File: config.mk
export PLATFORM = ihp-sg13g2
export DESIGN_NAME = neg18_sequencer_flat
export DESIGN_NICKNAME = d
export VERILOG_FILES = /design/src/rtl/neg18_sequencer_pkg.sv /design/src/rtl/neg18_sequencer_if.sv /design/src/rtl/neg18_sequencer_twos_step18.sv /design/src/rtl/neg18_sequencer.sv /design/src/flat_wrapper.sv
export SDC_FILE = /design/constraint.sdc
export NUM_CORES = 1
export LEC_CHECK = 0
export ABC_CLOCK_PERIOD_IN_PS = 6190
export BUFFER_PORTS_ARGS = -buffer_cell sg13g2_buf_2
export CAP_MARGIN = 20
export CELL_PAD_IN_SITES_DETAIL_PLACEMENT = 0
export CELL_PAD_IN_SITES_GLOBAL_PLACEMENT = 2
export CORE_UTILIZATION = 42
export CTS_CLUSTER_SIZE = 5
export DETAILED_ROUTE_END_ITERATION = 10
export GPL_TIMING_DRIVEN = 0
export PLACE_DENSITY = 0.94
export SYNTH_ARGS = -nofsm -noshare
export SYNTH_HDL_FRONTEND = slang
export SYNTH_SLANG_ARGS = --single-unit
File: constraint.sdc
create_clock -name clk -period 6.19 [get_ports clk]
set_input_delay 0.3095 -clock clk [delete_from_list [all_inputs] [get_ports clk]]
set_output_delay 0.3095 -clock clk [all_outputs]
set_load 0.03 [all_outputs]
File: src/rtl/neg18_sequencer_pkg.sv
`default_nettype none
// +----------------------------------------------------------------------------+
// | Module : neg18_pkg                                                          |
// | Desc   : Shared types and constants for the NEG/SUB/CMP/ABS sequencer.     |
// | Rev    : 1.0  initial release                                               |
// +----------------------------------------------------------------------------+
package neg18_pkg;

  localparam int WIDTH = 18;
  localparam logic [WIDTH-1:0] MIN_NEG = {1'b1, {(WIDTH-1){1'b0}}};

  typedef enum logic [1:0] {
    OP_NEG = 2'b00,
    OP_SUB = 2'b01,
    OP_CMP = 2'b10,
    OP_ABS = 2'b11
  } op_t;

  typedef enum logic [2:0] {
    IDLE = 3'd0,
    INV  = 3'd1,
    INC  = 3'd2,
    ADD  = 3'd3,
    RESP = 3'd4
  } state_t;

  typedef enum logic [1:0] {
    STEP_INV = 2'd0,
    STEP_INC = 2'd1,
    STEP_ADD = 2'd2
  } step_t;

endpackage
`default_nettype wire

File: src/rtl/neg18_sequencer_if.sv
`default_nettype none
// +----------------------------------------------------------------------------+
// | Module : neg18_sequencer_if                                                 |
// | Desc   : Request/response handshake bundle between issue logic and the     |
// |          sequencer.                                                        |
// | Rev    : 1.0  initial release                                               |
// +----------------------------------------------------------------------------+
interface neg18_sequencer_if #(
  parameter int WIDTH = 18
);
  logic             req_valid;
  logic             req_ready;
  logic [1:0]       req_op;
  logic [WIDTH-1:0] req_a;
  logic [WIDTH-1:0] req_b;
  logic             rsp_valid;
  logic             rsp_ready;
  logic [WIDTH-1:0] rsp_result;
  logic             rsp_z;
  logic             rsp_n;
  logic             rsp_c;
  logic             rsp_v;
  logic             busy;

  modport master (
    output req_valid, req_op, req_a, req_b, rsp_ready,
    input  req_ready, rsp_valid, rsp_result, rsp_z, rsp_n, rsp_c, rsp_v, busy
  );

  modport slave (
    input  req_valid, req_op, req_a, req_b, rsp_ready,
    output req_ready, rsp_valid, rsp_result, rsp_z, rsp_n, rsp_c, rsp_v, busy
  );
endinterface
`default_nettype wire

File: src/rtl/neg18_sequencer_twos_step18.sv
`default_nettype none
// +----------------------------------------------------------------------------+
// | Module : twos_step18                                                        |
// | Desc   : One combinational datapath step: invert, increment, or add with   |
// |          carry-in of one.                                                   |
// | Rev    : 1.0  initial release                                               |
// +----------------------------------------------------------------------------+
module twos_step18
  import neg18_pkg::*;
#(
  parameter int WIDTH = neg18_pkg::WIDTH
) (
  input  step_t            i_step,
  input  logic [WIDTH-1:0] i_w,
  input  logic [WIDTH-1:0] i_a,
  input  logic [WIDTH-1:0] i_operand,
  output logic [WIDTH-1:0] o_w_next,
  output logic             o_carry
);

  logic [WIDTH:0] w_sum;

  always_comb begin
    w_sum = '0;
    case (i_step)
      STEP_INV: w_sum = {1'b0, ~i_operand};
      STEP_INC: w_sum = {1'b0, i_w} + (WIDTH+1)'(1);
      STEP_ADD: w_sum = {1'b0, i_a} + {1'b0, i_w} + (WIDTH+1)'(1);
      default:  w_sum = '0;
    endcase
  end

  assign o_w_next = w_sum[WIDTH-1:0];
  assign o_carry  = w_sum[WIDTH];

endmodule
`default_nettype wire

File: src/rtl/neg18_sequencer.sv
`default_nettype none
// +----------------------------------------------------------------------------+
// | Module : neg18_sequencer                                                    |
// | Desc   : Multi-cycle NEG/SUB/CMP/ABS controller over a shared work register|
// |          with valid/ready request and backpressured response.              |
// | Rev    : 1.0  initial release                                               |
// +----------------------------------------------------------------------------+
module neg18_sequencer
  import neg18_pkg::*;
#(
  parameter int WIDTH = neg18_pkg::WIDTH
) (
  input  logic                clk,
  input  logic                rst,
  neg18_sequencer_if.slave    bus
);

  localparam int              MSB       = WIDTH - 1;
  localparam logic [WIDTH-1:0] c_min_neg = {1'b1, {(WIDTH-1){1'b0}}};

  state_t           r_state;
  op_t              r_op;
  logic [WIDTH-1:0] r_a;
  logic [WIDTH-1:0] r_b;
  logic [WIDTH-1:0] r_w;
  logic [WIDTH-1:0] r_result;
  logic             r_rsp_valid;
  logic             r_z;
  logic             r_n;
  logic             r_c;
  logic             r_v;

  step_t            w_step;
  logic             w_neg_like;
  logic [WIDTH-1:0] w_operand;
  logic [WIDTH-1:0] w_next;
  logic             w_carry;
  logic             w_v_add;

  // NEG and ABS negate A; SUB and CMP negate B before the add.
  assign w_neg_like = (r_op == OP_NEG) || (r_op == OP_ABS);
  assign w_operand  = w_neg_like ? r_a : r_b;

  always_comb begin
    w_step = STEP_ADD;
    case (r_state)
      INV:     w_step = STEP_INV;
      INC:     w_step = STEP_INC;
      default: w_step = STEP_ADD;
    endcase
  end

  twos_step18 #(
    .WIDTH (WIDTH)
  ) u_step (
    .i_step    (w_step),
    .i_w       (r_w),
    .i_a       (r_a),
    .i_operand (w_operand),
    .o_w_next  (w_next),
    .o_carry   (w_carry)
  );

  assign w_v_add = (r_a[MSB] != r_b[MSB]) && (w_next[MSB] != r_a[MSB]);

  always_ff @(posedge clk or posedge rst) begin
    if (rst) begin
      r_state     <= IDLE;
      r_op        <= OP_NEG;
      r_a         <= '0;
      r_b         <= '0;
      r_w         <= '0;
      r_result    <= '0;
      r_rsp_valid <= 1'b0;
      r_z         <= 1'b0;
      r_n         <= 1'b0;
      r_c         <= 1'b0;
      r_v         <= 1'b0;
    end else begin
      case (r_state)
        IDLE: begin
          if (bus.req_valid) begin
            r_op <= op_t'(bus.req_op);
            r_a  <= bus.req_a;
            r_b  <= bus.req_b;
            // Non-negative ABS is already its own answer.
            if ((op_t'(bus.req_op) == OP_ABS) && !bus.req_a[MSB]) begin
              r_w         <= bus.req_a;
              r_result    <= bus.req_a;
              r_z         <= (bus.req_a == '0);
              r_n         <= bus.req_a[MSB];
              r_c         <= 1'b0;
              r_v         <= 1'b0;
              r_rsp_valid <= 1'b1;
              r_state     <= RESP;
            end else begin
              r_state <= INV;
            end
          end
        end
        INV: begin
          r_w     <= w_next;
          r_state <= w_neg_like ? INC : ADD;
        end
        INC: begin
          r_w         <= w_next;
          r_result    <= w_next;
          r_z         <= (w_next == '0);
          r_n         <= w_next[MSB];
          r_c         <= w_carry;
          r_v         <= (r_a == c_min_neg);
          r_rsp_valid <= 1'b1;
          r_state     <= RESP;
        end
        ADD: begin
          r_w         <= w_next;
          // CMP reports A unchanged; flags still come from the difference.
          r_result    <= (r_op == OP_CMP) ? r_a : w_next;
          r_z         <= (w_next == '0);
          r_n         <= w_next[MSB];
          r_c         <= w_carry;
          r_v         <= w_v_add;
          r_rsp_valid <= 1'b1;
          r_state     <= RESP;
        end
        RESP: begin
          if (bus.rsp_ready) begin
            r_rsp_valid <= 1'b0;
            r_state     <= IDLE;
          end
        end
        default: begin
          r_rsp_valid <= 1'b0;
          r_state     <= IDLE;
        end
      endcase
    end
  end

  assign bus.req_ready  = (r_state == IDLE);
  assign bus.busy       = (r_state != IDLE);
  assign bus.rsp_valid  = r_rsp_valid;
  assign bus.rsp_result = r_result;
  assign bus.rsp_z      = r_z;
  assign bus.rsp_n      = r_n;
  assign bus.rsp_c      = r_c;
  assign bus.rsp_v      = r_v;

endmodule
`default_nettype wire

File: src/flat_wrapper.sv
// flat-port wrapper written by rule: the top's interface ports become plain ports
module neg18_sequencer_flat import neg18_pkg::*;
#(
  parameter int WIDTH = neg18_pkg::WIDTH
)
  (clk, rst, bus_req_valid, bus_req_op, bus_req_a, bus_req_b, bus_rsp_ready, bus_req_ready, bus_rsp_valid, bus_rsp_result, bus_rsp_z, bus_rsp_n, bus_rsp_c, bus_rsp_v, bus_busy);
  neg18_sequencer_if #(.WIDTH(WIDTH)) bus_i ();
  input  logic clk;
  input  logic rst;
  input wire logic [$bits(bus_i.req_valid)-1:0] bus_req_valid;
  input wire logic [$bits(bus_i.req_op)-1:0] bus_req_op;
  input wire logic [$bits(bus_i.req_a)-1:0] bus_req_a;
  input wire logic [$bits(bus_i.req_b)-1:0] bus_req_b;
  input wire logic [$bits(bus_i.rsp_ready)-1:0] bus_rsp_ready;
  output wire logic [$bits(bus_i.req_ready)-1:0] bus_req_ready;
  output wire logic [$bits(bus_i.rsp_valid)-1:0] bus_rsp_valid;
  output wire logic [$bits(bus_i.rsp_result)-1:0] bus_rsp_result;
  output wire logic [$bits(bus_i.rsp_z)-1:0] bus_rsp_z;
  output wire logic [$bits(bus_i.rsp_n)-1:0] bus_rsp_n;
  output wire logic [$bits(bus_i.rsp_c)-1:0] bus_rsp_c;
  output wire logic [$bits(bus_i.rsp_v)-1:0] bus_rsp_v;
  output wire logic [$bits(bus_i.busy)-1:0] bus_busy;
  assign bus_i.req_valid = bus_req_valid;
  assign bus_i.req_op = bus_req_op;
  assign bus_i.req_a = bus_req_a;
  assign bus_i.req_b = bus_req_b;
  assign bus_i.rsp_ready = bus_rsp_ready;
  assign bus_req_ready = bus_i.req_ready;
  assign bus_rsp_valid = bus_i.rsp_valid;
  assign bus_rsp_result = bus_i.rsp_result;
  assign bus_rsp_z = bus_i.rsp_z;
  assign bus_rsp_n = bus_i.rsp_n;
  assign bus_rsp_c = bus_i.rsp_c;
  assign bus_rsp_v = bus_i.rsp_v;
  assign bus_busy = bus_i.busy;
  neg18_sequencer #(.WIDTH(WIDTH)) u_core (.clk(clk), .rst(rst), .bus(bus_i));
endmodule
File: ihp-sg13g2_excerpts/config.mk
# From ihp-sg13g2/config.mk (excerpt)
# The design's config.mk overrides what is set with ?=.
export DONT_USE_CELLS += \
sg13g2_lgcp_1 \
sg13g2_sighold \
sg13g2_slgcp_1 \
sg13g2_dfrbp_2
export IO_PLACER_V ?= Metal2
export IO_PLACER_H ?= Metal3
export MIN_ROUTING_LAYER    ?= Metal2
export MAX_ROUTING_LAYER    ?= Metal5
File: ihp-sg13g2_excerpts/tech.lef
# From ihp-sg13g2/lef/sg13g2_tech.lef (excerpt)
LAYER Metal2
  TYPE ROUTING ;
  DIRECTION VERTICAL ;
  PITCH 0.48 ;
  WIDTH 0.20 ;
END Metal2
LAYER Metal3
  TYPE ROUTING ;
  DIRECTION HORIZONTAL ;
  PITCH 0.42 ;
  WIDTH 0.20 ;
END Metal3
LAYER Metal4
  TYPE ROUTING ;
  DIRECTION VERTICAL ;
  PITCH 0.48 ;
  WIDTH 0.20 ;
END Metal4
LAYER Metal5
  TYPE ROUTING ;
  DIRECTION HORIZONTAL ;
  PITCH 0.42 ;
  WIDTH 0.20 ;
END Metal5
# From ihp-sg13g2/lef/sg13g2_stdcell.lef (excerpt)
SITE CoreSite
  CLASS CORE ;
  SIZE 0.48 BY 3.78 ;
END CoreSite
File: ihp-sg13g2_excerpts/setRC.tcl
# From ihp-sg13g2/setRC.tcl (excerpt)
# kohm/um and pF/um, for estimates until the routed wires are extracted.
set_layer_rc -layer Metal2 -resistance 2.53519E-03 -capacitance 1.69121E-04
set_layer_rc -layer Metal3 -resistance 1.54329E-03 -capacitance 1.82832E-04
set_layer_rc -layer Metal4 -resistance 6.31424E-04 -capacitance 1.66454E-04
set_layer_rc -layer Metal5 -resistance 6.84051E-04 -capacitance 8.57431E-05
set_wire_rc -signal -resistance 2.07259E-03 -capacitance 1.73072E-04
set_wire_rc -clock -resistance 2.48603E-03 -capacitance 1.44812E-04
File: ihp-sg13g2_excerpts/cells.lib
/* Parts of the Liberty data used for synthesis and timing (excerpt, values as in the source). It
   holds, for a selection of cell families, the type with the most total area after synthesis of run
   1. It also covers part of the worst setup path after synthesis of run 1. Delay tables are given
   for some arcs of that path, cut to the rows and columns near its slews and loads. Where several
   tables fit an arc's edges, the slowest sets its delay; tables that set no delay on this path are
   left out. Everything else is left out. */
/* ihp-sg13g2/lib/sg13g2_stdcell_typ_1p20V_25C.lib */
library (sg13g2_stdcell_typ_1p20V_25C) {
  delay_model : table_lookup;
  capacitive_load_unit (1,pf);
  leakage_power_unit : "1pW";
  time_unit : "1ns";
  voltage_unit : "1V";
  nom_temperature : 25;
  nom_voltage : 1.2;
  operating_conditions (sg13g2_stdcell_typ_1p20V_25C) {
    process : 1;
    temperature : 25;
    voltage : 1.2;
  }
  lu_table_template (TIMING_DELAY_7x7ds1) {
    variable_1 : input_net_transition;
    variable_2 : total_output_net_capacitance;
  }
  cell (sg13g2_a22oi_1) {
    area : 10.8486;
    pin (Y) {
      direction : "output";
      function : "!((A1*A2)+(B1*B2))";
      max_capacitance : 0.3;
      timing () {
        related_pin : "B1";
        timing_sense : negative_unate;
        timing_type : combinational;
        when : "(A1 * !A2)";
        cell_fall (TIMING_DELAY_7x7ds1) {
          index_1 ("0.0186, 0.0966");
          index_2 ("0.001, 0.0234");
          values ( \
            "0.0392895, 0.132523", \
            "0.0650739, 0.169775" \
          );
        }
      }
    }
    pin (A1) {
      direction : "input";
      capacitance : 0.00310361;
      rise_capacitance : 0.00308057;
      fall_capacitance : 0.00312665;
    }
    pin (A2) {
      direction : "input";
      capacitance : 0.00309569;
      rise_capacitance : 0.00314706;
      fall_capacitance : 0.00304433;
    }
    pin (B1) {
      direction : "input";
      capacitance : 0.00303787;
      rise_capacitance : 0.00317505;
      fall_capacitance : 0.0029007;
    }
    pin (B2) {
      direction : "input";
      capacitance : 0.00301539;
      rise_capacitance : 0.00307879;
      fall_capacitance : 0.002952;
    }
  }
  cell (sg13g2_and2_1) {
    area : 9.072;
    pin (X) {
      direction : "output";
      function : "(A*B)";
      max_capacitance : 0.3;
      timing () {
        related_pin : "A";
        timing_sense : positive_unate;
        timing_type : combinational;
        cell_fall (TIMING_DELAY_7x7ds1) {
          index_1 ("0.0966, 0.174");
          index_2 ("0.001, 0.0234");
          values ( \
            "0.0899375, 0.147249", \
            "0.110853, 0.169767" \
          );
        }
      }
    }
    pin (A) {
      direction : "input";
      capacitance : 0.00254256;
      rise_capacitance : 0.00254437;
      fall_capacitance : 0.00254074;
    }
    pin (B) {
      direction : "input";
      capacitance : 0.00253612;
      rise_capacitance : 0.0025895;
      fall_capacitance : 0.00248274;
    }
  }
  cell (sg13g2_buf_8) {
    area : 23.5872;
    pin (X) {
      direction : "output";
      function : "A";
      max_capacitance : 2.4;
      timing () {
        related_pin : "A";
        timing_sense : positive_unate;
        timing_type : combinational;
        cell_fall (TIMING_DELAY_7x7ds1) {
          index_1 ("0.0186, 0.0966, 0.174");
          index_2 ("0.001, 0.1872");
          values ( \
            "0.0630408, 0.128584", \
            "0.100198, 0.166951", \
            "0.124937, 0.193854" \
          );
        }
      }
    }
    pin (A) {
      direction : "input";
      capacitance : 0.00856578;
      rise_capacitance : 0.00870885;
      fall_capacitance : 0.00842272;
    }
  }
  cell (sg13g2_dfrbpq_1) {
    area : 48.9888;
    cell_leakage_power : 510.516;
    pin (Q) {
      direction : "output";
      function : "IQ";
      max_capacitance : 0.3;
      timing () {
        related_pin : "CLK";
        timing_sense : non_unate;
        timing_type : rising_edge;
        cell_rise (TIMING_DELAY_7x7ds1) {
          index_1 ("0.0186, 0.0966");
          index_2 ("0.001, 0.0234");
          values ( \
            "0.156312, 0.221556", \
            "0.193883, 0.259702" \
          );
        }
      }
    }
    pin (CLK) {
      direction : "input";
      capacitance : 0.00276968;
      rise_capacitance : 0.00296935;
      fall_capacitance : 0.00253673;
    }
    pin (D) {
      direction : "input";
      capacitance : 0.00141962;
      rise_capacitance : 0.00140953;
      fall_capacitance : 0.00142972;
    }
    pin (RESET_B) {
      direction : "input";
      capacitance : 0.00508666;
      rise_capacitance : 0.00509659;
      fall_capacitance : 0.00507838;
    }
    ff (IQ,IQN) {
      clear : "RESET_B'";
      clocked_on : "CLK";
      next_state : "D";
    }
  }
  cell (sg13g2_mux2_1) {
    area : 18.144;
    cell_leakage_power : 246.339;
    pin (X) {
      direction : "output";
      function : "(!S*A0)+(S*A1)";
      max_capacitance : 0.3;
    }
    pin (A0) {
      direction : "input";
      capacitance : 0.00278055;
      rise_capacitance : 0.00282301;
      fall_capacitance : 0.00273808;
    }
    pin (A1) {
      direction : "input";
      capacitance : 0.00288461;
      rise_capacitance : 0.0029269;
      fall_capacitance : 0.00284232;
    }
    pin (S) {
      direction : "input";
      capacitance : 0.00505031;
      rise_capacitance : 0.00509659;
      fall_capacitance : 0.00500403;
    }
  }
  cell (sg13g2_nor2_1) {
    area : 7.2576;
    cell_leakage_power : 82.9235;
    pin (Y) {
      direction : "output";
      function : "!(A+B)";
      max_capacitance : 0.3;
      timing () {
        related_pin : "A";
        timing_sense : negative_unate;
        timing_type : combinational;
        cell_fall (TIMING_DELAY_7x7ds1) {
          index_1 ("0.0186, 0.0966, 0.174");
          index_2 ("0.001, 0.0234");
          values ( \
            "0.025147, 0.0766595", \
            "0.0514367, 0.123247", \
            "0.0665129, 0.158645" \
          );
        }
      }
    }
    pin (A) {
      direction : "input";
      capacitance : 0.00304068;
      rise_capacitance : 0.00301218;
      fall_capacitance : 0.00306918;
    }
    pin (B) {
      direction : "input";
      capacitance : 0.00291906;
      rise_capacitance : 0.00299277;
      fall_capacitance : 0.00284534;
    }
  }
  cell (sg13g2_o21ai_1) {
    area : 9.072;
    cell_leakage_power : 126.64;
    pin (Y) {
      direction : "output";
      function : "!((A1+A2)*B1)";
      max_capacitance : 0.3;
    }
    pin (A1) {
      direction : "input";
      capacitance : 0.00337155;
      rise_capacitance : 0.00346418;
      fall_capacitance : 0.00327892;
    }
    pin (A2) {
      direction : "input";
      capacitance : 0.0033406;
      rise_capacitance : 0.00352754;
      fall_capacitance : 0.00315366;
    }
    pin (B1) {
      direction : "input";
      capacitance : 0.00320963;
      rise_capacitance : 0.00329962;
      fall_capacitance : 0.00311964;
    }
  }
  cell (sg13g2_or3_1) {
    area : 12.7008;
    pin (X) {
      direction : "output";
      function : "(A+B+C)";
      max_capacitance : 0.3;
      timing () {
        related_pin : "A";
        timing_sense : positive_unate;
        timing_type : combinational;
        cell_fall (TIMING_DELAY_7x7ds1) {
          index_1 ("0.0966, 0.174, 0.3294");
          index_2 ("0.001, 0.0234");
          values ( \
            "0.159973, 0.235072", \
            "0.178827, 0.255109", \
            "0.206622, 0.286128" \
          );
        }
      }
    }
    pin (A) {
      direction : "input";
      capacitance : 0.00259423;
      rise_capacitance : 0.00260481;
      fall_capacitance : 0.00258366;
    }
    pin (B) {
      direction : "input";
      capacitance : 0.00252763;
      rise_capacitance : 0.00256438;
      fall_capacitance : 0.00249088;
    }
    pin (C) {
      direction : "input";
      capacitance : 0.00240308;
      rise_capacitance : 0.00249939;
      fall_capacitance : 0.00230678;
    }
  }
  cell (sg13g2_xnor2_1) {
    area : 14.5152;
    pin (Y) {
      direction : "output";
      function : "!(A^B)";
      max_capacitance : 0.3;
      timing () {
        related_pin : "A";
        timing_sense : positive_unate;
        timing_type : combinational;
        when : "B";
        cell_fall (TIMING_DELAY_7x7ds1) {
          index_1 ("0.0186, 0.0966");
          index_2 ("0.001, 0.0234, 0.039");
          values ( \
            "0.071193, 0.16795, 0.232227", \
            "0.106734, 0.203694, 0.26812" \
          );
        }
      }
    }
    pin (A) {
      direction : "input";
      capacitance : 0.00562179;
      rise_capacitance : 0.00565498;
      fall_capacitance : 0.0055886;
    }
    pin (B) {
      direction : "input";
      capacitance : 0.00508831;
      rise_capacitance : 0.00510961;
      fall_capacitance : 0.00506701;
    }
  }
}
Yosys cells after proc, flatten, opt, wreduce, memory -nomap -nowiden
Cells that the tools add are included.
Operators by class
  $add $sub $neg: 3
  eq/ne operators: 15
  mux-type cells: 27
  bitwise operators: 2
  reductions and logical operators: 21
Operators by type and width (number)
  $mux 18: 4
  $pmux 19 s3: 1
  $pmux 18 s3: 1
  $logic_not 18->1: 2
  $pmux 18 s2: 1
  $add 18x1->19 const B: 1
  $add 18x18->19: 1
  $add 19x1->19 const B: 1
  $eq 18x18->1 const B: 1
  $not 18->18: 1
  $pmux 3 s4: 1
  $mux 1: 10
  $mux 3: 3
  $reduce_and 3->1: 3
  $eq 2x2->1 const B: 4
  $eq 3x2->1 const B: 2
  $pmux 1 s2: 3
  $reduce_bool 3->1: 2
  $logic_not 2->1: 2
  $ne 2x2->1 const B: 2
  $pmux 1 s4: 1
  $pmux 2 s2: 1
  $reduce_and 2->1: 2
  $reduce_and 4->1: 1
  other kinds (14): 17
Word-level totals
  register bits after elaboration: 82
  logic and storage cells: 79

Logic depth before layout (Yosys ltp)
Gate-level depths: netlist of run 1.
  depth in word-level cells: 8
  depth in mapped cells: 14
  gate-level depth less buffers: 12

By module
A second synthesis of run 1 with hierarchy kept.
Unflattened totals
  cells, all modules: 648
  area total of the unflattened synthesis: 10550.5 um2
By module, submodules not included
  neg18_sequencer: times used 1, cells each 343, area each 7551.5 um2, seq. area each 4017.1 um2
  twos_step18: times used 1, cells each 305, area each 2999.0 um2, seq. area each 0.0 um2

Least setup slack after synthesis of run 1
No wires, ideal clock.
  path kind: register to register
  start point: register u_core.r_a[3]
  end point: register u_core.r_z (netlist: u_core.bus.rsp_z)
  library setup time: 0.118 ns
  arrival: 1.948 ns
  required time: 6.072 ns
  setup slack: 4.124 ns
  stages on the path, launching flop included: 15
  period minus slack after synthesis: 2.066 ns
  path through: dfrbpq_1 > buf_16 > a22oi_1 > and2_1 > a221oi_1 > buf_4 > a221oi_1 > or3_1 > buf_8 > a221oi_1 > nor2_1 > xnor2_1 > a221oi_1 > and4_2 > a21o_1
On the way
  cells in the longest elaborated chain, start to end: 5
  elaborated cells between the ends (all ways): 7
  those cells by class: add/sub: 2; mux: 3; bitwise: 1; reduce/logical: 1
Ends and longest elaborated chain
  from (decl): RTL line neg18_sequencer.sv:23  | logic [WIDTH-1:0] r_a;
  from (signal assigned): RTL line neg18_sequencer.sv:84  | r_a <= bus.req_a;
  $add 18x18->19 / $mux 18 (equally long branches): RTL line neg18_sequencer_twos_step18.sv:28, neg18_sequencer.sv:42
  $add 19x1->19 / $not 18->18 (equally long branches): RTL line neg18_sequencer_twos_step18.sv:28, neg18_sequencer_twos_step18.sv:26
  $pmux 19 s3 (*): RTL line neg18_sequencer_twos_step18.sv:25  | case (i_step)
  $logic_not 18->1 (*): RTL line neg18_sequencer.sv:108, neg18_sequencer.sv:119
  $pmux 1 s2 (*): RTL line neg18_sequencer.sv:80  | case (r_state)
  to (signal assigned): RTL line neg18_sequencer.sv:90  | r_z <= (bus.req_a == '0);
  to (signal assigned): RTL line neg18_sequencer.sv:108  | r_z <= (w_next == '0);
  to (signal assigned): RTL line neg18_sequencer.sv:119  | r_z <= (w_next == '0);
  to (decl): RTL line neg18_sequencer.sv:28  | logic r_z;
Every way passes the cells marked *; elsewhere a longest branch is shown, timed or not.
A chain may end at the register's enable or synchronous reset.

Final worst setup path of run 1
  start point: register u_core.r_a[0]
  end point: register u_core.r_z (netlist: u_core.bus.rsp_z)
The elaborated chain is that of the path after synthesis.

The excerpt's cells in the synthesized netlist of run 1
Cells by type
  dfrbpq_1: number 82, area of all instances 4017.1 um2
  mux2_1: number 48, area of all instances 870.9 um2
  o21ai_1: number 87, area of all instances 789.3 um2
  nor2_1: number 79, area of all instances 573.4 um2
  xnor2_1: number 26, area of all instances 377.4 um2
  buf_8: number 11, area of all instances 259.5 um2
  and2_1: number 18, area of all instances 163.3 um2
  a22oi_1: number 8, area of all instances 86.8 um2
  or3_1: number 5, area of all instances 63.5 um2
  types not in the excerpt (23): number 392, area of all instances 3804.8 um2
  all cells: number 756, area of all instances 11005.8 um2

Cell delays on the worst setup path before layout of run 1
No wires, ideal clock.
Start of the path
  path kind: register to register
  launch clock arrival: 0.0000 ns
Arcs
  dfrbpq_1: arc CLK -> Q, edge in and out rise -> rise, slew at the input 0.0000 ns, fanout 1, output load 0.0173 pF, cell delay 0.1948 ns, output arrival 0.1948 ns
  buf_16: arc A -> X, edge in and out rise -> rise, slew at the input 0.0798 ns, fanout 9, output load 0.0284 pF, cell delay 0.0910 ns, output arrival 0.2859 ns
  a22oi_1: arc B1 -> Y, edge in and out rise -> fall, slew at the input 0.0239 ns, fanout 5, output load 0.0138 pF, cell delay 0.0946 ns, output arrival 0.3805 ns
  and2_1: arc A -> X, edge in and out fall -> fall, slew at the input 0.1040 ns, fanout 1, output load 0.0029 pF, cell delay 0.0969 ns, output arrival 0.4774 ns
  a221oi_1: arc B1 -> Y, edge in and out fall -> rise, slew at the input 0.0232 ns, fanout 1, output load 0.0039 pF, cell delay 0.1226 ns, output arrival 0.6000 ns
  buf_4: arc A -> X, edge in and out rise -> rise, slew at the input 0.1187 ns, fanout 8, output load 0.0232 pF, cell delay 0.1396 ns, output arrival 0.7396 ns
  a221oi_1: arc B2 -> Y, edge in and out rise -> fall, slew at the input 0.0441 ns, fanout 2, output load 0.0056 pF, cell delay 0.0798 ns, output arrival 0.8194 ns
  or3_1: arc A -> X, edge in and out fall -> fall, slew at the input 0.1074 ns, fanout 1, output load 0.0084 pF, cell delay 0.1875 ns, output arrival 1.0070 ns
  buf_8: arc A -> X, edge in and out fall -> fall, slew at the input 0.0508 ns, fanout 4, output load 0.0138 pF, cell delay 0.0830 ns, output arrival 1.0899 ns
  a221oi_1: arc A2 -> Y, edge in and out fall -> rise, slew at the input 0.0220 ns, fanout 2, output load 0.0065 pF, cell delay 0.1688 ns, output arrival 1.2587 ns
  nor2_1: arc A -> Y, edge in and out rise -> fall, slew at the input 0.1504 ns, fanout 1, output load 0.0056 pF, cell delay 0.0795 ns, output arrival 1.3382 ns
  xnor2_1: arc A -> Y, edge in and out fall -> fall, slew at the input 0.0525 ns, fanout 1, output load 0.0030 pF, cell delay 0.0951 ns, output arrival 1.4333 ns
  a221oi_1: arc A2 -> Y, edge in and out fall -> rise, slew at the input 0.0428 ns, fanout 3, output load 0.0087 pF, cell delay 0.1970 ns, output arrival 1.6303 ns
  and4_2: arc C -> X, edge in and out rise -> rise, slew at the input 0.1773 ns, fanout 1, output load 0.0028 pF, cell delay 0.2214 ns, output arrival 1.8517 ns
  a21o_1: arc A2 -> X, edge in and out rise -> rise, slew at the input 0.0431 ns, fanout 1, output load 0.0014 pF, cell delay 0.0964 ns, output arrival 1.9482 ns
End of the path
  arrival: 1.9482 ns
  required time: 6.0720 ns
  setup slack: 4.1239 ns

==> results of run 1 <==
==> layer usage <==
layer | up-vias | track usage (%)
Metal3 | 336 | 16.8
Metal4 | 18 | 1.10
Metal5 | - | 0
Metal2 | 2944 | 25.8
Metal1 | 3015 | -
==> worst min path at each step <==
| stage | depth (start not counted) | end | slack (ns) |
|---|---|---|---|
| final | 2 | u_core.r_b[2]$_DFFE_PP0P_ | 0.20 |
| after detailed placement | 2 | u_core.bus.rsp_result[12]$_DFFE_PP0P_ | 0.28 |
| after CTS | 2 | u_core.r_b[10]$_DFFE_PP0P_ | 0.17 |
| after floorplan | 1 | u_core.r_b[15]$_DFFE_PP0P_ | 0.30 |
| after global routing | 2 | u_core.r_b[0]$_DFFE_PP0P_ | 0.17 |
| after global placement | 2 | u_core.bus.rsp_result[12]$_DFFE_PP0P_ | 0.27 |
==> metrics by stage <==
step	util (%)	hold WS (ns)	setup WS [ns]	std cells
after detailed placement	47.2	0.278	3.45	887
final	50.4	0.201	3.42	918
after global routing	50.4	0.170	3.26	918
after global placement	45.3	0.272	3.59	822
after floorplan	-	0.299	4.12	756
after CTS	50.4	0.174	3.46	918
==> final cells by class <==
| type | count | area, um2 | share of cell area (%) |
|---|---|---|---|
| Multi-Input combinational cell | 572 | 5950 | 46.2 |
| Sequential cell | 82 | 4020 | 31.1 |
| Clock buffer | 17 | 749 | 5.81 |
| Inverter | 24 | 131 | 1.01 |
| Buffer | 78 | 904 | 7.00 |
| Clock inverter | 14 | 76.2 | 0.591 |
| Timing Repair Buffer | 131 | 1070 | 8.30 |
==> cell families after synthesis <==
family                 count (synthesis)  synth area share (%)
AO/OA/AOI/OAI                        198                  18.5
AND/OR/NAND/NOR                      280                  21.6
XOR/XNOR                              46                  6.07
multiplexers                          48                  7.91
buffers and inverters                102                  9.40
flip-flops                            82                  36.5
==> sequential cells by signal, summed over array words and instances, names as in the netlist <==
name                   cells
u_core.bus.rsp_n           1
u_core.r_a                18
u_core.bus.rsp_v           1
u_core.r_b                18
u_core.bus.rsp_z           1
u_core.r_state             3
u_core.bus.rsp_result     18
u_core.r_op                2
u_core.bus.rsp_c           1
u_core.bus.rsp_valid       1
u_core.r_w                18
==> cell usage after synthesis (all sizes together), types with 20 or more instances <==
library cell  count  area, um2
a21oi            57        517
a221oi           33        479
buf              78        904
dfrbpq           82       4020
inv              24        131
mux2             48        871
nand2            76        552
nor2             80        584
o21ai            87        789
xnor2            26        377
xor2             20        290
==> metrics.yaml, run 1 <==
metal3_length_um: 13600
cts_setup_buffers: 0
syn2layout_area_growth_pct: 17.2
worstSetupPathType: "flop to flop"
drt_wl_total_um: 30600
finalSetupViolations: 0
final_common_cell: "buf_1"
core_area_um2: 25600
max_stage_delay_ns: 0.45
avgRoutedWirePerCell_um: 33.3
crit_path_end_kind: "flop"
hold_buffers: 0
fin_crit_sh_pct: 44.7
drt_iter0_markers: 548
place_congestion: 0.493
endpoint: "u_core.bus.rsp_z$_DFFE_PP0P_"
grt_pass1_vias: 6238
hold_viol_final: 0
boundaryPins: 67
status: "complete, but fails checks"
mostFrequentLayoutCells: "104 x buf_1, 87 x o21ai_1, 82 x dfrbpq_1, 80 x buf_2, 79 x nor2_1"
r2r-start: "u_core.r_a[0]$_DFFE_PP0P_"
crit_chain: "buf_4 -> buf_1 -> nor2_1 -> a221oi_1 -> buf_1 -> nor4_1 -> nor4_1 -> xnor2_1 -> a221oi_1 -> inv_1 -> nor4_1 -> and4_2 -> and4_2 -> a21o_1"
relSlewSlack_pct: 79.7
drc: 0
fin_area_um2: 12900
required_ns: 6.37
wl_metal2_um: 14400
rr_endpoint: "u_core.bus.rsp_z$_DFFE_PP0P_"
ant_nets: 0
antenna_found_initial: 0
critPathTopFamily: "simple AND/OR/NAND/NOR gates"
synthesis.nets: 798
start_util_pct: 43.0
setup_tns_ns: 0
synth_seq_cells: 82
synthCells: 756
ys_warn_count: 1
vias_per_cell: 6.88
cp.depth: 14
cts-htree-levels: 4
reg2reg_depth: 14
clk_pin_slew_ns: 0.03
clock_sinks: 82
dpl-instance-area_um2: 12100
nets: 948
grt_usage_pct: 10.6
die-area_um2: 38800
path_max_fanout: 8
crit_arrival_ns: 2.95
cpMostUsedCell: "nor4_1"
grt_overflow_total: 0
cts_tree: "built"
maxCapViolCount: 0
nFillCells: 1509
fmax_mhz: 361
fp.dieH_um: 197
drv_fanout: 1
period_minus_slack_ns: 2.77
num_vias: 6313
cts-buffers-inserted: 17
synth_cell_types: 32
ctsResizeCount: 0
ctsRootBufferMaster: "buf_8"
skew_ns: 0.00532
critPathBufInv: 4
hold_start: "bus_req_b[2]"
violations: "max-fanout violations"
synthFlopType: "dfrbpq_1"
firstDrtPassIters: 5
clk_latency_ns: 0.30
antennaDiodeCount: 0
startpoint: "u_core.r_a[0]$_DFFE_PP0P_"
fp.dieW_um: 197
cp_slowest_cell: "nor4_1"
grt_start_max_net_pins: 17
worst_pin_slew_ns: 0.508
routed.top_layer: "Metal5"
crit_path_start_kind: "flop"
dpl.hpwl_um: 24300
grt_pass1_wl_um: 45900
syn_avg_cell_area_um2: 14.6
tap_cells: 0
rsz0062_at_grt: "no"
route.metal4.wl_um: 2490
syn-cell-area_um2: 11000
clk_path_buf_depth: 2
std_cell_rows: 42
holdCritPathClass: "primary input to flop"
drive_gt1_share_pct: 13.7
portBuffers: 66
r2r_setup_slack_ns: 3.42
yosysSeqAreaShare_pct: 36.5
slew_violations: 0
Power of run 1 is not shown: default switching activity piles up to over one toggle a cycle in this logic, so the estimate is an artifact.
==> run 2: changes to the inputs <==
Settings changed: ABC_AREA set to 1, ABC_CLOCK_PERIOD_IN_PS 6190 to 2700, CORE_UTILIZATION 42 to 37, PLACE_DENSITY 0.94 to 0.89.
Clock period 6.19 ns to 2.7 ns, I/O delays scaled along.
==> run 2 against run 1 <==
The run still ends with max-fanout violations unresolved. Maximum frequency is 9.5% higher. Die area up 1.1%. Sequential share of layout area rose by 3.1 points. Area after synthesis shrank 11%. Routed wire length down 8.0%. Worst hold slack got worse by 0.18 ns. Clock-buffer cell count is the same. Largest cell class unchanged.
==> metrics.yaml, run 2 <==
dpl-instance-area_um2: 10800
required_ns: 2.87
yosys.area_share.simple_pct: 28.2
start_util_pct: 38.1
p_comb_share_pct: 47.4
violations: "max-fanout violations"
antenna_found_initial: 0
fin_area_um2: 11800
drive_gt1_share_pct: 15.9
route.metal4.wl_um: 1590
ant_nets: 0
crit_arrival_ns: 2.70
setup_tns_ns: 0
p_sw_uw: 3210
nets: 953
grt_start_max_net_pins: 17
fin_crit_sh_pct: 93.6
yosys.area_share.xor_xnor_pct: 0.591
drt_iter0_markers: 373
die-area_um2: 39200
period_minus_slack_ns: 2.53
ys_warn_count: 1
p_sw_share_pct: 40.9
cts_tree: "built"
power_density_nw_per_um2: 669
dpl.hpwl_um: 22400
crit_path_start_kind: "flop"
antennaDiodeCount: 0
synthesis.nets: 810
crit_path_end_kind: "flop"
cts-htree-levels: 4
ctsRootBufferMaster: "buf_8"
syn_avg_cell_area_um2: 12.8
wl_metal2_um: 13200
power_frac_clock_pct: 16.9
clk_pin_slew_ns: 0.03
holdCritPathClass: "primary input to flop"
final_common_cell: "inv_1"
hold_viol_final: 0
core_area_um2: 25800
fp.dieH_um: 198
synthMuxAreaShare_pct: 3.14
synth-compound-area-share_pct: 17.5
synth_seq_cells: 82
grt_overflow_total: 0
portBuffers: 66
internal-power_uw: 4650
seqPwrFrac_pct: 35.6
synth_area_leader_cell: "dfrbpq_1"
clock_sinks: 82
yosysTopAreaCellShare_pct: 40.9
rsz0062_at_grt: "no"
skew_ns: 0.00289
boundaryPins: 67
fp.dieW_um: 198
synth_cell_types: 32
total_power_uw: 7860
synthTopCellsByCount: "118 x nand2_1, 117 x inv_1, 82 x dfrbpq_1, 82 x o21ai_1, 79 x a21oi_1"
syn2layout_area_growth_pct: 19.6
p_leak_uw: 0.932
avgRoutedWirePerCell_um: 30.5
synth_comb_area_leader: "simple AND/OR/NAND/NOR gates"
vias_per_cell: 6.38
synthFlopType: "dfrbpq_1"
tap_cells: 0
synthCells: 768
ir_drop_mv: 13.7
grt_pass1_wl_um: 42000
relSlewSlack_pct: 77.5
finalSetupViolations: 0
netlist_top_cells_area: "dfrbpq_1 41%, nand2_1 8.7%, o21ai_1 7.6%, a21oi_1 7.3%, inv_1 6.5%"
std_cell_rows: 42
slew_violations: 0
place_congestion: 0.495
path_max_fanout: 8
cts-buffers-inserted: 17
drv_fanout: 1
multi_input_area_um2: 4880
worst_pin_slew_ns: 0.565
yosysMostFrequentCell: "nand2_1"
syn-cell-area_um2: 9820
status: "complete, but fails checks"
worstSetupPathType: "flop to flop"
num_vias: 5885
grt_pass1_vias: 5947
drc: 0
clk_path_buf_depth: 2
hold_slack_ns: 0.0260
grt_usage_pct: 9.77
firstDrtPassIters: 4
ff_latch_area_um2: 4020
fmax_mhz: 396
metal3_length_um: 13300
drt_wl_total_um: 28200
nFillCells: 1615
mostFrequentLayoutCells: "131 x inv_1, 118 x nand2_1, 82 x o21ai_1, 82 x dfrbpq_1, 79 x a21oi_1"
maxCapViolCount: 0
clk_latency_ns: 0.30
yosysSeqAreaShare_pct: 40.9
-- run 2: cell types whose count changed after synthesis, sizes merged, moves of 17 or more --
cell / delta
nand2: +68
nand3: +19
xor2: -17
a21oi: +23
nor3: +21
xnor2: -25
mux2: -31
buf: -46
a221oi: -32
inv: +102
-- run 2: power by group through the flow --
stage / Combinational [uW] / Sequential (uW) / Clock (uW)
after CTS: 3640 / 2800 / 1350
after floorplan: 2270 / 2880 / 0
final: 3730 / 2800 / 1330
after global routing: 4120 / 2860 / 1400
after detailed placement: 3600 / 2810 / 0
after global placement: 3400 / 2810 / 0
-- run 2: per-stage QoR --
step / util (%) / worst slack (ns) / std cells
after detailed placement: 41.8 / -0.113 / 880
after global routing: 45.6 / 0.00585 / 923
after global placement: 40.5 / 0.107 / 834
after floorplan: - / 0.760 / 768
after CTS: 45.0 / 0.00857 / 911
final: 45.6 / 0.172 / 923
-- run 2: cell families after synthesis --
logic type | count (synthesis)
buf+inv | 158
flops | 82
simple gates | 323
mux | 17
compound gates | 184
xor+xnor | 4
-- run 2: routing by layer --
| layer | global-route usage (%) | share of wire, % | vias up |
|---|---|---|---|
| Metal1 | - | - | 2885 |
| Metal2 | 22.7 | 47 | 2768 |
| Metal3 | 16.6 | 47 | 226 |
| Metal4 | 0.407 | 5.7 | 6 |
| Metal5 | 0 | 0.25 | - |
-- run 2: worst paths after layout --
path	from	endpoint	slack, ns	cells after the start
hold reg to reg	u_core.bus.rsp_n$_DFFE_PP0P_	u_core.bus.rsp_n$_DFFE_PP0P_	0.30	2
min in group asynchronous	rst	u_core.r_b[12]$_DFFE_PP0P_	0.29	3
hold / removal	bus_req_b[12]	u_core.r_b[12]$_DFFE_PP0P_	0.03	2
setup / recovery	u_core.r_op[0]$_DFFE_PP0P_	u_core.bus.rsp_z$_DFFE_PP0P_	0.17	20
setup reg to reg	u_core.r_op[0]$_DFFE_PP0P_	u_core.bus.rsp_z$_DFFE_PP0P_	0.17	20
max in group asynchronous	rst	u_core.r_b[8]$_DFFE_PP0P_	1.62	6
-- run 2: area by class of cell --
class / count / area share, %
flip-flops and latches: 82 / 34.2
clock inverters: 14 / 0.649
clock buffers: 17 / 6.38
plain buffers: 32 / 2.02
repair buffers: 124 / 9.20
multi-input cells: 528 / 41.5
inverters: 126 / 6.04
-- run 2: critical path: stages, from the launching register on --
cell	delay, ns
dfrbpq_1	0.21
xnor2_1	0.11
buf_1	0.11
buf_4	0.14
inv_1	0.05
buf_1	0.11
buf_4	0.12
o21ai_1	0.10
o21ai_1	0.10
nand2b_1	0.14
or4_1	0.25
nor3_2	0.09
nand2b_1	0.10
nor4_2	0.12
and3_1	0.17
nand3_1	0.10
nor2_1	0.10
nand2b_1	0.09
nor2_2	0.06
nand2_1	0.06
a21oi_1	0.07
-- run 2: timing repair --
action	4_1_cts	5_1_grt
gates cloned	0	0
hold endpoints to repair	0	4
hold buffers	0	4
pin swaps	0	4
setup buffers	0	8
setup endpoints to repair	1	1
resized for setup	3	8
No activity file was read; power rests on OpenSTA's default activity.
==> run 3: changes to the inputs <==
Settings changed: ABC_CLOCK_PERIOD_IN_PS 2700 to 2820.
Clock period 2.7 ns to 2.82 ns, I/O delays scaled along.
==> run 3 against run 2 <==
The run still ends with max-fanout violations unresolved. Final cell count is 0.98% lower. Die area is the same. Clock skew barely moved. Worst setup slack improved by 0.029 ns. Critical path depth did not move. Worst hold slack better by 0.0052 ns. Sequential cell count unchanged. Largest power group unchanged. Highest routed layer unchanged.
==> metrics.yaml, run 3 (synthesis gave the netlist of run 2 again) <==
nets: 944
period_minus_slack_ns: 2.62
crit_path_start_kind: "flop"
cts_tree: "built"
antenna_found_initial: 0
ir_drop_mv: 13.1
final_common_cell: "inv_1"
setup_tns_ns: 0
min_to: "u_core.r_b[13]$_DFFE_PP0P_"
clk_pin_slew_ns: 0.03
antennaDiodeCount: 0
r2r-start: "u_core.r_op[0]$_DFFE_PP0P_"
slew_violations: 0
std_cell_rows: 42
place_congestion: 0.495
hold_start: "bus_req_b[13]"
num_vias: 5833
required_ns: 2.99
hold_buffers: 0
cts-htree-levels: 4
start_util_pct: 38.1
crit_arrival_ns: 2.79
crit_path_end_kind: "flop"
clk_path_buf_depth: 2
ant_nets: 0
clock_sinks: 82
fin_crit_sh_pct: 92.9
hold_depth: 2
portBuffers: 66
relSlewSlack_pct: 78.0
ctsRootBufferMaster: "buf_8"
fmax_mhz: 382
skew_ns: 0.00297
metal3_length_um: 13200
rr_endpoint: "u_core.bus.rsp_z$_DFFE_PP0P_"
wl_metal2_um: 13100
syn2layout_area_growth_pct: 18.4
reg2reg_depth: 20
violations: "max-fanout violations"
drt_wl_total_um: 28100
vias_per_cell: 6.38
die-area_um2: 39200
status: "complete, but fails checks"
rsz0062_at_grt: "no"
cts-buffers-inserted: 17
drive_gt1_share_pct: 15.9
fp.dieH_um: 198
grt_usage_pct: 9.77
maxCapViolCount: 0
clk_latency_ns: 0.30
drt_iter0_markers: 417
grt_start_max_net_pins: 17
path_max_fanout: 8
avgRoutedWirePerCell_um: 30.8
grt_overflow_total: 0
worst_pin_slew_ns: 0.553
route.metal4.wl_um: 1700
mostFrequentLayoutCells: "131 x inv_1, 118 x nand2_1, 82 x o21ai_1, 82 x dfrbpq_1, 79 x a21oi_1"
power_density_nw_per_um2: 644
grt_pass1_wl_um: 42000
nFillCells: 1620
p_leak_uw: 0.937
firstDrtPassIters: 4
boundaryPins: 67
hold_slack_ns: 0.0312
drv_fanout: 1
drc: 0
grt_pass1_vias: 5944
worstSetupPathType: "flop to flop"
fp.dieW_um: 198
holdCritPathClass: "primary input to flop"
hold_viol_final: 0
dpl.hpwl_um: 22400
tap_cells: 0
finalSetupViolations: 0
r2r_setup_slack_ns: 0.20
core_area_um2: 25800
==> run 3: area by class of cell <==
class                           count  area (um2)  area share [%]
Multi-Input combinational cell    528        4870            41.9
Clock inverter                     14        76.2           0.655
Buffer                             32         236            2.03
Inverter                          126         709            6.10
Sequential cell                    82        4020            34.5
Clock buffer                       17         749            6.44
Timing Repair Buffer              115         974            8.37
==> run 3: per-stage QoR <==
step           power (uW)  worst slack, ns  utilization (%)  cell area (um2)  cells
6_report             7490            0.202             45.2            11600    914
5_1_grt              7980          0.00570             45.2            11600    914
4_1_cts              7450           0.0318             45.0            11600    911
3_5_place_dp         6140          0.00743             41.8            10800    880
3_3_place_gp         5940            0.227             40.5            10400    834
2_1_floorplan        4930            0.880                -             9820    768
==> run 3: timing repair <==
item                                   in CTS  in global routing
setup buffers                               0                  3
endpoints found under the hold margin       0                  0
pin swaps                                   0                  1
setup endpoints to repair                   1                  1
resized for setup                           1                  7
==> run 3: worst max path at each step <==
stage | slack (ns) | start | end
after floorplan | 0.88 | u_core.r_op[0]$_DFFE_PP0P_ | u_core.bus.rsp_z$_DFFE_PP0P_
after global placement | 0.23 | u_core.r_state[2]$_DFFE_PP0P_ | u_core.bus.rsp_z$_DFFE_PP0P_
after detailed placement | 0.007 | u_core.r_op[0]$_DFFE_PP0P_ | u_core.bus.rsp_z$_DFFE_PP0P_
after CTS | 0.03 | u_core.r_op[0]$_DFFE_PP0P_ | u_core.bus.rsp_z$_DFFE_PP0P_
after global routing | 0.006 | u_core.r_state[0]$_DFFE_PP0P_ | u_core.bus.rsp_z$_DFFE_PP0P_
final | 0.20 | u_core.r_op[0]$_DFFE_PP0P_ | u_core.bus.rsp_z$_DFFE_PP0P_
==> run 3: critical path, cell delays in order (launching register included) <==
cell      delay [ns]
dfrbpq_1        0.21
xnor2_1         0.11
buf_1           0.11
buf_4           0.14
inv_1           0.05
buf_1           0.11
buf_2           0.14
o21ai_1         0.11
o21ai_1         0.10
nand2b_1        0.14
or4_1           0.24
nor3_1          0.12
nand2b_1        0.12
nor4_2          0.15
and3_1          0.16
nand3_1         0.09
nor2_1          0.10
nand2b_1        0.09
nor2_2          0.06
nand2_1         0.07
a21oi_1         0.08
==> run 3: metal layers <==
layer | share of wire, % | track usage (%)
Metal3 | 47 | 16.6
Metal2 | 47 | 22.7
Metal4 | 6.1 | 0.407
Metal5 | 0.16 | 0
==> run 3: power by group <==
group | switching (uW) | total [uW] | internal [uW]
clock | 410 | 1280 | 864
sequential | 288 | 2680 | 2400
combinational | 2370 | 3530 | 1170
total | 3060 | 7490 | 4430
